<file path="config.mk">
export PLATFORM = asap7
export DESIGN_NAME = mem_request_arbiter
export DESIGN_NICKNAME = d
export VERILOG_FILES = /design/src/rtl/mem_request_arbiter.sv
export SDC_FILE = /design/constraint.sdc
export NUM_CORES = 1
export LEC_CHECK = 0
export ABC_AREA = 1
export BUFFER_PORTS_ARGS = -buffer_cell BUFx4_ASAP7_75t_R
export CORE_AREA = 0.5 0.5 20.2 35.1
export CORNER = BC
export CTS_BUF_LIST = BUFx16f_ASAP7_75t_R
export DETAILED_ROUTE_END_ITERATION = 10
export DIE_AREA = 0 0 20.7 35.6
export PLACE_DENSITY = 0.92
export SETUP_SLACK_MARGIN = 40.0
export SYNTH_ARGS = -nofsm -noshare
export SYNTH_HDL_FRONTEND = slang
export SYNTH_SLANG_ARGS = --single-unit
</file>
<file path="constraint.sdc">
# times in ps, capacitances in fF
create_clock -name clk -period 462 [get_ports clk]
set_input_delay 23.1 -clock clk [delete_from_list [all_inputs] [get_ports clk]]
set_output_delay 23.1 -clock clk [all_outputs]
set_load 1 [all_outputs]
</file>
<file path="src/rtl/mem_request_arbiter.sv">
// Purpose : round-robin arbiter sharing one memory-controller request/return port among NUM_REQ requesters.
// Latency : accept in cycle N -> wr_en/rd_en in N+1; controller ack in cycle M -> done pulse in M+1.
// Backpr. : req_ready is held low while the table is full or the next candidate hits an outstanding address; done pulses have none.
//
// Ports:
//   clk, reset                      rising-edge clock, synchronous active-high reset
//   req_valid/req_ready/req_we      per-requester handshake and direction (1 = write)
//   req_address/req_data            16 bits per requester, requester i at [16i+15:16i]
//   wr_en/wr_address/wr_data        registered write request to the controller
//   rd_en/rd_address                registered read request to the controller
//   wr_ret_*/rd_ret_*               controller returns; the address is the return tag
//   wr_done/rd_done                 one-cycle completion pulse per requester
//   done_address/done_data          per-requester completion address and read data (0 for writes)
//   err_unmatched                   sticky flag: an ack matched no outstanding entry
module mem_request_arbiter #(
  parameter int NUM_REQ     = 2,
  parameter int TABLE_DEPTH = 8
) (
  input  logic                   clk,
  input  logic                   reset,
  input  logic [NUM_REQ-1:0]     req_valid,
  output logic [NUM_REQ-1:0]     req_ready,
  input  logic [NUM_REQ-1:0]     req_we,
  input  logic [16*NUM_REQ-1:0]  req_address,
  input  logic [16*NUM_REQ-1:0]  req_data,
  output logic [15:0]            wr_address,
  output logic [15:0]            wr_data,
  output logic                   wr_en,
  output logic [15:0]            rd_address,
  output logic                   rd_en,
  input  logic [15:0]            wr_ret_address,
  input  logic                   wr_ret_ack,
  input  logic [15:0]            rd_ret_address,
  input  logic [15:0]            rd_ret_data,
  input  logic                   rd_ret_ack,
  output logic [NUM_REQ-1:0]     wr_done,
  output logic [NUM_REQ-1:0]     rd_done,
  output logic [16*NUM_REQ-1:0]  done_address,
  output logic [16*NUM_REQ-1:0]  done_data,
  output logic                   err_unmatched
);

  localparam int OW = (NUM_REQ > 1) ? $clog2(NUM_REQ) : 1;

  typedef struct packed {
    logic          vld;
    logic [15:0]   addr;
    logic [OW-1:0] owner;
    logic          is_wr;
  } ent_t;

  ent_t                 tbl_q [TABLE_DEPTH];
  ent_t                 tbl_d [TABLE_DEPTH];
  logic [OW-1:0]        last_q, last_d;
  logic                 live_q;
  logic                 wr_en_q, wr_en_d, rd_en_q, rd_en_d;
  logic [15:0]          wr_addr_q, wr_addr_d, wr_data_q, wr_data_d;
  logic [15:0]          rd_addr_q, rd_addr_d;
  logic [NUM_REQ-1:0]   wr_done_q, wr_done_d, rd_done_q, rd_done_d;
  logic [16*NUM_REQ-1:0] done_addr_q, done_addr_d, done_data_q, done_data_d;
  logic                 err_q, err_d;

  logic                 cand_found, cand_we, tbl_full, hazard, grant;
  logic [OW-1:0]        cand;
  logic [15:0]          cand_addr, cand_data;
  logic                 alloc_done, wr_hit, rd_hit;
  logic [OW-1:0]        wr_owner, rd_owner;

  // Requester index k steps after base, wrapping at NUM_REQ.
  function automatic logic [OW-1:0] rr_idx(input logic [OW-1:0] base, input int k);
    int s;
    s = (int'(base) + k) % NUM_REQ;
    return s[OW-1:0];
  endfunction

  // Only the first valid requester in round-robin order is considered; if it
  // is blocked nobody is granted, so a hazarded requester cannot be starved.
  always_comb begin
    cand_found = 1'b0;
    cand       = last_q;
    for (int k = 1; k <= NUM_REQ; k++) begin
      if (!cand_found && req_valid[rr_idx(last_q, k)]) begin
        cand_found = 1'b1;
        cand       = rr_idx(last_q, k);
      end
    end
    cand_addr = '0;
    cand_data = '0;
    cand_we   = 1'b0;
    for (int i = 0; i < NUM_REQ; i++) begin
      if (cand == OW'(i)) begin
        cand_addr = req_address[16*i +: 16];
        cand_data = req_data[16*i +: 16];
        cand_we   = req_we[i];
      end
    end
    // Occupancy and hazard use pre-retire state: a freeing entry helps next cycle.
    tbl_full = 1'b1;
    hazard   = 1'b0;
    for (int e = 0; e < TABLE_DEPTH; e++) begin
      if (!tbl_q[e].vld) tbl_full = 1'b0;
      if (tbl_q[e].vld && tbl_q[e].addr == cand_addr) hazard = 1'b1;
    end
    // live_q keeps ready low on the first cycle out of reset.
    grant = live_q & ~reset & cand_found & ~tbl_full & ~hazard;
    for (int i = 0; i < NUM_REQ; i++) begin
      req_ready[i] = grant && (cand == OW'(i));
    end
  end

  always_comb begin
    tbl_d       = tbl_q;
    last_d      = last_q;
    wr_en_d     = 1'b0;
    rd_en_d     = 1'b0;
    wr_addr_d   = wr_addr_q;
    wr_data_d   = wr_data_q;
    rd_addr_d   = rd_addr_q;
    wr_done_d   = '0;
    rd_done_d   = '0;
    done_addr_d = done_addr_q;
    done_data_d = done_data_q;
    alloc_done  = 1'b0;
    wr_hit      = 1'b0;
    rd_hit      = 1'b0;
    wr_owner    = '0;
    rd_owner    = '0;

    if (grant) begin
      last_d = cand;
      if (cand_we) begin
        wr_en_d   = 1'b1;
        wr_addr_d = cand_addr;
        wr_data_d = cand_data;
      end else begin
        rd_en_d   = 1'b1;
        rd_addr_d = cand_addr;
      end
      for (int e = 0; e < TABLE_DEPTH; e++) begin
        if (!alloc_done && !tbl_q[e].vld) begin
          tbl_d[e]   = '{vld: 1'b1, addr: cand_addr, owner: cand, is_wr: cand_we};
          alloc_done = 1'b1;
        end
      end
    end

    // The allocated slot was free before this cycle, so it never collides with a retiring one.
    for (int e = 0; e < TABLE_DEPTH; e++) begin
      if (wr_ret_ack && tbl_q[e].vld && tbl_q[e].is_wr && tbl_q[e].addr == wr_ret_address) begin
        tbl_d[e].vld = 1'b0;
        wr_hit       = 1'b1;
        wr_owner     = tbl_q[e].owner;
      end
      if (rd_ret_ack && tbl_q[e].vld && !tbl_q[e].is_wr && tbl_q[e].addr == rd_ret_address) begin
        tbl_d[e].vld = 1'b0;
        rd_hit       = 1'b1;
        rd_owner     = tbl_q[e].owner;
      end
    end
    err_d = err_q | (wr_ret_ack & ~wr_hit) | (rd_ret_ack & ~rd_hit);

    // Read is applied last so it owns done_address/done_data when both hit one requester.
    for (int i = 0; i < NUM_REQ; i++) begin
      if (wr_hit && wr_owner == OW'(i)) begin
        wr_done_d[i]            = 1'b1;
        done_addr_d[16*i +: 16] = wr_ret_address;
        done_data_d[16*i +: 16] = '0;
      end
      if (rd_hit && rd_owner == OW'(i)) begin
        rd_done_d[i]            = 1'b1;
        done_addr_d[16*i +: 16] = rd_ret_address;
        done_data_d[16*i +: 16] = rd_ret_data;
      end
    end
  end

  always_ff @(posedge clk) begin
    if (reset) begin
      for (int e = 0; e < TABLE_DEPTH; e++) tbl_q[e] <= '0;
      last_q      <= OW'(NUM_REQ - 1);
      live_q      <= 1'b0;
      wr_en_q     <= 1'b0;
      rd_en_q     <= 1'b0;
      wr_addr_q   <= '0;
      wr_data_q   <= '0;
      rd_addr_q   <= '0;
      wr_done_q   <= '0;
      rd_done_q   <= '0;
      done_addr_q <= '0;
      done_data_q <= '0;
      err_q       <= 1'b0;
    end else begin
      for (int e = 0; e < TABLE_DEPTH; e++) tbl_q[e] <= tbl_d[e];
      last_q      <= last_d;
      live_q      <= 1'b1;
      wr_en_q     <= wr_en_d;
      rd_en_q     <= rd_en_d;
      wr_addr_q   <= wr_addr_d;
      wr_data_q   <= wr_data_d;
      rd_addr_q   <= rd_addr_d;
      wr_done_q   <= wr_done_d;
      rd_done_q   <= rd_done_d;
      done_addr_q <= done_addr_d;
      done_data_q <= done_data_d;
      err_q       <= err_d;
    end
  end

  assign wr_en         = wr_en_q;
  assign rd_en         = rd_en_q;
  assign wr_address    = wr_addr_q;
  assign wr_data       = wr_data_q;
  assign rd_address    = rd_addr_q;
  assign wr_done       = wr_done_q;
  assign rd_done       = rd_done_q;
  assign done_address  = done_addr_q;
  assign done_data     = done_data_q;
  assign err_unmatched = err_q;

endmodule

</file>
==> results.cfg, run 1 <==
[run_status]
outcome = finished clean

[critical_path]
worst_setup_path_end_kind = register
required_ps = 511
crit_top_cell = NAND2x1
critical_path_class = register to register
cp_slowest_cell = DFFHQNx2
crit_fanout = 22
arrival_ps = 470
cp_slowest_stage_delay_ps = 49
cp-start-kind = register
crit_chain = INVx2 -> NAND2x2 -> BUFx3 -> AND2x4 -> BUFx3 -> NAND2x2 -> NAND2x2 -> BUFx6f -> NAND2x1 -> NAND2x1 -> NOR2x1 -> NAND2x1 -> NOR2x1 -> NAND3x1 -> NAND2x1 -> NOR3x2 -> BUFx12f -> BUFx6f -> NAND3x2 -> BUFx3 -> AND2x2 -> NOR2x2

[pwr]
p_sw_share_pct = 35.3
intPower_uw = 1580
p_switching_uw = 862
p_seq_share_pct = 38.3
clockPowerShare_pct = 28.1
power_leakage_uw = 0.286
vdd_drop_max_mv = 3.96
p_per_area_nw_per_um2 = 5630
p_comb_share_pct = 33.6

[sta]
rsz0062_at_grt = no
fin_crit_sh_pct = 91.2
worst_pin_slew_ps = 185
hold_viol_final = 0
slew_violations = 0
skew_ps = 7.87
fmax_ghz = 2.37
fin_crit_ps = 421
finalSetupTns_ps = 0
worst_slack_ps = 40.6
setup_viol = 0
maxSlewHeadroom_pct = 42.1

[clock_tree]
clkSlewWorstSetupHoldPaths_ps = 25
cts_buffers = 15
clock_sinks = 273
cts_max_level = 1
clock-root-buffer = BUFx16f
cts_buffer_depth = 3
clk_latency_ps = 60
tritoncts = built

[yosys]
synth-seq-cells = 273
yosysTopAreaCell = DFFHQNx1
yosysMostFrequentCell = NOR2x1
synth_area_leaders = DFFHQNx1 20%, NOR2x1 12%, NAND2x1 9.2%
yosys.area_share.simple_pct = 41.1
synthesis.nets = 3609
ys_warn_count = 1
syn-mean-instance-area_sq_um = 0.115
synth.top_cell.area_share_pct = 19.8
synthArstFlopShare_pct = 0
seq_area_frac_synth_pct = 19.8
synth_comb_area_leader = simple AND/OR/NAND/NOR gates
synth_xor_area_share_pct = 9.35
synth_fa_ha_area_share_pct = 0
synth_compound_area_share_pct = 19.0
syn_inst = 3489
ys.flop_type = DFFHQNx1
synth_area_sq_um = 402
synth_cell_type_count = 41
synthTopCellsByCount = 552 x NOR2x1, 444 x INVx1, 422 x NAND2x1, 276 x OAI21x1, 273 x DFFHQNx1

[detailed_routing]
wire_per_inst_um = 3.07
wl_mm = 12.1
avgViaCountPerCell = 8.00
firstDrtPassIters = 4
ant_nets = 0
detail_route.iter0.violations = 597
drc_errors = 0
vias = 31500

[cells_and_area]
syn_to_final_growth_pct = 8.08
drive_gt1_share_pct = 29.3
instances_no_fill = 3930
nets = 3787
fin_util_pct = 64.0
final_area_sq_um = 435
antenna_cells = 0

[die]
die_w_um = 20.7
initial_core_util_pct = 59.2
die_h_um = 35.6
ios = 241
core_area_sq_um = 679
num_rows = 128
dieArea_sq_um = 737

[global_routing]
grt_overflow = 0
grt_pass1_vias = 28600
grt_pass1_wl_mm = 17.0
track_usage_pct = 19.2
grt_max_degree = 80

[placement]
hpwlAfterDp_mm = 9.07
gp_congestion = 0.734
dpl_cell_area_sq_um = 419
dpl.cell_count = 3812
io_buffer_count = 240
pre_cts_slack_ps = 17.0

[run]
maxCapViolCount = 0

[worst_hold_path]
min_path_type = primary input to register
routing by layer:
layer	vias up	track usage [%]	routed length, um
M1	11300	-	-
M2	16300	35.0	3010
M3	3081	40.4	5940
M4	778	5.93	1830
M5	34	11.6	1200
M6	14	0.313	46
M7	-	0.699	45
layout by cell type (no fill, tap or decap), types with 57 or more instances in the layout:
master      n
AO21x1     69
BUFx3     101
NOR2x1    552
BUFx4     240
NAND3x1    90
INVx1     441
AOI21x1    98
AOI22x1    59
XOR2x2    174
OAI21x1   276
DFFHQNx1  272
NAND2x1   417
NOR3x1     83
AND2x2    197
NOR2x2     82
XNOR2x2    57
AND3x1     82
worst max-delay path, delay by kind of cell (launching register included):
| kind | cells | cell delay (ps) |
|---|---|---|
| and+or+nand+nor | 15 | 212 |
| buffers and inverters | 7 | 120 |
| DFF | 1 | 49 |
timing repair:
item | 4_1_cts | 5_1_grt
setup buffers | 19 | 23
pin swaps | 12 | 10
hold buffers | 49 | 0
endpoints found under the setup margin | 143 | 60
cloned | 2 | 1
gates resized for setup | 17 | 16
hold endpoints to repair | 49 | 0
worst paths after layout:
kind / cells after the start / startpoint / slack, ps / to
setup / recovery: 22 / last_q$_SDFFE_PP1P_ / 41 / tbl_q[6]$_SDFFE_PP0P_
hold / removal: 5 / req_data[30] / 5 / wr_data[14]$_SDFFE_PP0P_
setup reg to reg: 22 / last_q$_SDFFE_PP1P_ / 41 / tbl_q[6]$_SDFFE_PP0P_
hold reg to reg: 1 / tbl_q[56]$_SDFFE_PP0P_ / 47 / tbl_q[56]$_SDFFE_PP0P_
final cells by class:
cell class | count | area (sq um)
tap | 256 | 7.46
inverter | 451 | 20.0
multi-input combinational | 2508 | 280
fill | 3072 | 245
timing repair buffer | 418 | 41.2
sequential | 273 | 79.6
clock buffer | 16 | 5.13
clock inverter | 8 | 1.04
kinds of logic after synthesis:
kind of cell | count (synthesis)
AO/OA/AOI/OAI | 640
XOR/XNOR | 234
buffers and inverters | 711
flip-flops | 273
AND/OR/NAND/NOR | 1631
registers in the layout, summed over array words and instances, names as in the netlist:
signal	cells
tbl_q	152
done_address	32
done_data	32
rd_address	16
wr_address	16
wr_data	16
rd_done	2
wr_done	2
err_unmatched	1
last_q	1
live_q	1
rd_en	1
wr_en	1
per-stage QoR:
step,hold slack (ps),power [uW]
after floorplan,24.7,1590
after global placement,43.0,1730
after detailed placement,43.7,1740
after CTS,0.494,2410
after global routing,2.80,2480
final,5.27,2440
power by group through the flow:
stage          clock network (uW)  registers [uW]  logic [uW]
2_1_floorplan                   0             949         639
3_3_place_gp                    0             967         763
3_5_place_dp                    0             967         770
4_1_cts                       680             937         795
5_1_grt                       703             935         837
6_report                      688             935         821
(Power assumes the default switching activity.)
==> run 2: changes to the inputs <==
BUFFER_PORTS_ARGS = not set   (was -buffer_cell BUFx4_ASAP7_75t_R)
DONT_BUFFER_PORTS = 1   (was not set)
PLACE_DENSITY = 0.78   (was 0.92)
==> run 2 against run 1 <==
- the flow now finishes with violations (max-slew violations)
- count of clock-buffer cells in the layout unchanged
- sequential share of layout area grew 0.62 points
- total power shrank 3.5%
- core utilization is 2.1 points lower
- flip-flop and latch count unchanged
- first-iteration DRC count shrank 16%
- critical endpoint is now tbl_q[145]$_SDFFE_PP0P_
- hold slack worse by 2.2 ps
- largest power group unchanged
- highest routed layer unchanged
- worst setup slack worse by 1.6 ps
==> results.cfg, run 2 (synthesis gave the netlist of run 1 again) <==
[run_status]
outcome = complete, but fails checks
violations = max-slew violations

[cells_and_area]
drive_gt1_share_pct = 27.1
fill_cells = 3522
syn_to_final_growth_pct = 4.55
antenna_cells = 0
final_cell_mix = 552 x NOR2x1, 444 x INVx1, 418 x NAND2x1, 276 x OAI21x1, 272 x DFFHQNx1
final-seq-area_sq_um = 79.6
multi_input_area_sq_um = 280
largest_register_ffs = 152
largest_register = tbl_q
final_common_cell = NOR2x1
nets = 3686

[clock_tree]
clkSlewWorstSetupHoldPaths_ps = 17
tritoncts = built
clock_sinks = 273
cts_buffers = 15
clk_latency_ps = 61
clock-root-buffer = BUFx16f
cts_max_level = 1
cts_buffer_depth = 3

[die]
die_h_um = 35.6
initial_core_util_pct = 59.2
core_area_sq_um = 679
num_rows = 128
dieArea_sq_um = 737
ios = 241
die_w_um = 20.7

[sta]
worst_pin_slew_ps = 322
hold_viol_final = 0
rsz0062_at_grt = yes
slew_violations = 6
hold_ws_ps = 3.08
skew_ps = 8.43
maxSlewHeadroom_pct = -0.625
fin_crit_ps = 423
finalSetupTns_ps = 0
fmax_ghz = 2.36
fin_crit_sh_pct = 91.6
setup_viol = 0

[detailed_routing]
firstDrtPassIters = 6
drc_errors = 0
detail_route.iter0.violations = 501
wl_mm = 12.5
wire_per_inst_um = 3.28
vias = 31000
ant_nets = 0
avgViaCountPerCell = 8.10

[worst_hold_path]
min_path_type = primary input to register
whs_path_depth = 4

[global_routing]
track_usage_pct = 19.8
grt_pass1_wl_mm = 17.2
grt_max_degree = 78
grt_pass1_vias = 27300
grt_overflow = 0

[pwr]
p_sw_share_pct = 33.8
intPower_uw = 1560
p_switching_uw = 797
clockPowerShare_pct = 28.8
power_leakage_uw = 0.274
p_comb_share_pct = 31.5
vdd_drop_max_mv = 3.43
p_per_area_nw_per_um2 = 5610
p_seq_share_pct = 39.7

[run]
maxCapViolCount = 0

[critical_path]
arrival_ps = 468
critical_path_class = register to register
rr_worst_depth = 20
crit_fanout = 25
cp-start-kind = register
required_ps = 507
worst_setup_path_end_kind = register

[placement]
hpwlAfterDp_mm = 8.94
gp_congestion = 0.705
io_buffer_count = 0
==> run 2: final timing paths <==
path                                           from                      endpoint  slack, ps
worst max register to register  last_q$_SDFFE_PP1P_       tbl_q[145]$_SDFFE_PP0P_         39
worst max-delay path            last_q$_SDFFE_PP1P_       tbl_q[145]$_SDFFE_PP0P_         39
worst min-delay path              rd_ret_address[0]  done_address[0]$_SDFFE_PP0P_          3
worst min register to register  last_q$_SDFFE_PP1P_           last_q$_SDFFE_PP1P_         45
==> run 2: what timing repair did <==
| item | in CTS | in global routing |
|---|---|---|
| hold buffers | 178 | 0 |
| endpoints found under the setup margin | 119 | 118 |
| pin swaps | 7 | 10 |
| endpoints found under the hold margin | 98 | 0 |
| gates cloned | 0 | 3 |
| setup buffers | 23 | 42 |
| gates resized for setup | 7 | 17 |
==> run 2: metrics by stage <==
stage	utilization, %	total power (uW)	instances	instance area, sq um	setup WS, ps
finish	61.9	2360	3828	420	39.0
global route	61.9	2390	3828	420	37.6
CTS	61.2	2320	3783	416	42.1
global placement	58.0	1620	3559	394	20.0
detailed placement	58.0	1630	3559	394	17.7
floorplan	-	1590	3489	402	112
==> run 2: layout make-up <==
cell class                      instances  share of cell area (%)
Clock buffer                           16                    1.22
Clock inverter                          7                   0.264
Inverter                              451                    4.73
Multi-Input combinational cell       2508                    66.6
Sequential cell                       273                    18.9
Tap cell                              256                    1.78
Timing Repair Buffer                  317                    6.48
==> run 2: critical path, stage by stage, from the launching register on <==
cell and delay (ps):
DFFHQNx2 52, INVx2 11, NAND2x2 15, BUFx4f 24
AO21x1 25, NAND2x1 16, BUFx5 29, NOR2x1 10
AO21x1 18, NOR2x1 9, NAND2x1 8, NOR2x1 11
NAND3x1 16, NAND2x1 16, NOR2x2 13, BUFx3 21
BUFx6f 21, NAND3x2 19, BUFx6f 27, OAI21x1 11
NOR2x1 13
==> run 2: power groups by stage <==
stage / sequential, uW / clock, uW / combinational, uW
after global routing: 936 / 698 / 756
final: 937 / 679 / 743
after detailed placement: 968 / 0 / 659
after CTS: 938 / 677 / 710
after floorplan: 949 / 0 / 639
after global placement: 968 / 0 / 655
==> run 2: per-layer routing <==
metal | wire length (um) | share of wire [%] | track usage (%) | vias up
M4 | 1850 | 15 | 6.66 | 669
M7 | 69 | 0.55 | 0.519 | -
M5 | 1080 | 8.6 | 10.5 | 33
M3 | 6260 | 50 | 42.7 | 2823
M6 | 18 | 0.14 | 0.0608 | 22
M2 | 3270 | 26 | 36.1 | 16400
M1 | - | - | - | 11100
==> run 3: changes to the inputs <==
ABC_AREA = not set   (was 1)
CORE_AREA = 0.5 0.5 16.9 29.3   (was 0.5 0.5 20.2 35.1)
DIE_AREA = 0 0 17.4 29.8   (was 0 0 20.7 35.6)
SKIP_LAST_GASP = 1   (was not set)
==> run 3 against run 2 <==
- the run still ends with max-slew violations unresolved
- final cell count shrank 34%
- core utilization increased by 2.8 points
- area after synthesis down 31%
- worst setup slack gained 3.7 ps
- highest routed layer unchanged
- via count decreased by 20%
- flip-flop and latch count is the same
- combinational power fell by 31%
- maximum frequency up 0.87%
- count of clock-buffer cells in the layout did not move
- register-to-register slack better by 4 ps
- largest power group unchanged
- critical path depth shrank 9
==> results.cfg, run 3 <==
[yosys]
seq_area_frac_synth_pct = 28.6
yosysMostFrequentCell = INVx1
synthTopCellsByCount = 333 x INVx1, 273 x DFFHQNx1, 205 x OA211x2, 126 x AO21x1, 126 x XOR2x2
syn-mean-instance-area_sq_um = 0.127
synth_area_sq_um = 278
ys.flop_type = DFFHQNx1
ys_warn_count = 1
synth.top_cell.area_share_pct = 28.6
synthesis.nets = 2312
yosysTopAreaCell = DFFHQNx1
synth_cell_type_count = 51
syn_inst = 2192
synthArstFlopShare_pct = 0
synth_area_leaders = DFFHQNx1 29%, OA211x2 8.6%, XOR2x2 7.3%
synth-seq-cells = 273

[die]
initial_core_util_pct = 59.6
ios = 241
dieArea_sq_um = 519
die_h_um = 29.8
die_w_um = 17.4
core_area_sq_um = 467
num_rows = 106

[critical_path]
cp_slowest_stage_delay_ps = 60
crit_top_cell = OR5x1
r2r-start = tbl_q[23]$_SDFFE_PP0P_
crit_chain = XNOR2x2 -> OR4x1 -> OR5x1 -> OR5x1 -> INVx1 -> AOI211x1 -> AO221x1 -> BUFx3 -> NOR3x2 -> NOR2x1 -> AO32x1
worst_setup_path_end_kind = register
worst-path-buf-inv = 2
rr_worst_depth = 11
arrival_ps = 473
required_ps = 516
critical_path_class = register to register
cp_top_family = simple AND/OR/NAND/NOR gates
rrSetupSlack_ps = 43
cp_slowest_cell = DFFHQNx1
timing.rr.end = done_data[6]$_SDFFE_PP0P_
cp-start-kind = register
crit_fanout = 18

[run_status]
outcome = complete, but fails checks
violations = max-slew violations

[cells_and_area]
syn_to_final_growth_pct = 8.39
largest_register_ffs = 152
drive_gt1_share_pct = 40.9
final_cell_mix = 332 x INVx1, 272 x DFFHQNx1, 205 x OA211x2, 170 x BUFx2
nets = 2445
largest_register = tbl_q
final_common_cell = INVx1
antenna_cells = 0

[sta]
finalSetupTns_ps = 0
hold_viol_final = 0
skew_ps = 7.42
fin_crit_ps = 419
fmax_ghz = 2.38
slew_violations = 103
fin_crit_sh_pct = 90.8
rsz0062_at_grt = no
hold_ws_ps = 0.105
setup_viol = 0
maxSlewHeadroom_pct = -32.6
worst_pin_slew_ps = 424

[detailed_routing]
ant_nets = 0
drc_errors = 0
routedLengthm2_mm = 2.39
firstDrtPassIters = 5
avgViaCountPerCell = 9.70
detail_route.iter0.violations = 841
wire_per_inst_um = 4.08
wl_m3_mm = 4.89
vias = 24700
wl_m4_mm = 1.80
wl_mm = 10.4

[global_routing]
grt_max_degree = 205
track_usage_pct = 22.8
grt_pass1_vias = 21300
grt_overflow = 0
grt_pass1_wl_mm = 13.9

[clock_tree]
tritoncts = built
clock-root-buffer = BUFx16f
clk_latency_ps = 58
clkSlewWorstSetupHoldPaths_ps = 17
cts_buffer_depth = 3
cts_max_level = 1
cts_buffers = 15
clock_sinks = 273

[worst_hold_path]
hold_path_end = live_q$_DFF_P_
whs_path_depth = 2
min_path_type = primary input to register
min_from = reset

[pwr]
p_per_area_nw_per_um2 = 6980
power_leakage_uw = 0.205
vdd_drop_max_mv = 7.03

[run]
maxCapViolCount = 0

[placement]
hpwlAfterDp_mm = 7.25
io_buffer_count = 0
gp_congestion = 0.794
[run 3: timing repair]
action,in CTS,in global routing
hold endpoints to repair,117,7
setup buffers,5,57
hold buffers,166,5
gates cloned,2,4
pin swaps,3,22
setup endpoints to repair,2,1
[run 3: final cells by class]
class | instances | area, sq um
Clock buffer | 16 | 5.13
Inverter | 336 | 14.8
Timing Repair Buffer | 291 | 24.1
Clock inverter | 7 | 0.656
Sequential cell | 273 | 79.6
Fill cell | 2280 | 165
Tap cell | 212 | 6.18
Multi-Input combinational cell | 1408 | 171
[run 3: layer usage]
metal  global-route usage [%]  up-vias  share of wire [%]
M3                       45.8     3103                 47
M4                       9.64      839                 17
M7                       2.38        -                1.3
M5                       15.5       57                 11
M2                       39.6    12600                 23
M1                          -     8086                  -
M6                     0.0251       32               0.23
[run 3: worst max-delay path by stage]
| stage | start | endpoint | slack (ps) | cells after the start |
|---|---|---|---|---|
| floorplan | last_q$_SDFFE_PP1P_ | tbl_q[127]$_SDFFE_PP0P_ | 105 | 13 |
| global placement | last_q$_SDFFE_PP1P_ | tbl_q[6]$_SDFFE_PP0P_ | 47 | 11 |
| detailed placement | last_q$_SDFFE_PP1P_ | tbl_q[5]$_SDFFE_PP0P_ | 46 | 11 |
| CTS | last_q$_SDFFE_PP1P_ | req_ready[0] | 27 | 11 |
| global route | last_q$_SDFFE_PP1P_ | req_ready[0] | 38 | 13 |
| finish | tbl_q[23]$_SDFFE_PP0P_ | done_data[6]$_SDFFE_PP0P_ | 43 | 11 |
[run 3: logic make-up after synthesis]
| family | after synthesis | synth area share, % |
|---|---|---|
| xor gates and xnor gates | 233 | 13.4 |
| buffers and inverters | 516 | 10.7 |
| DFF | 273 | 28.6 |
| and+or+nand+nor | 547 | 19.2 |
| AOI/OAI and AO/OA | 623 | 28.1 |
[run 3: where the power goes]
group,switching (uW),internal [uW]
sequential,16.9,911
combinational,257,254
clock,339,328
[run 3: through the flow]
stage	instances	instance area, sq um	setup slack, ps	power [uW]	utilization [%]
after detailed placement	2281	275	46.2	1370	58.9
after global routing	2543	302	37.5	2120	64.6
after global placement	2281	275	47.0	1360	58.9
after floorplan	2192	278	105	1340	-
final	2543	302	42.7	2110	64.6
after CTS	2477	294	26.6	2050	63.1
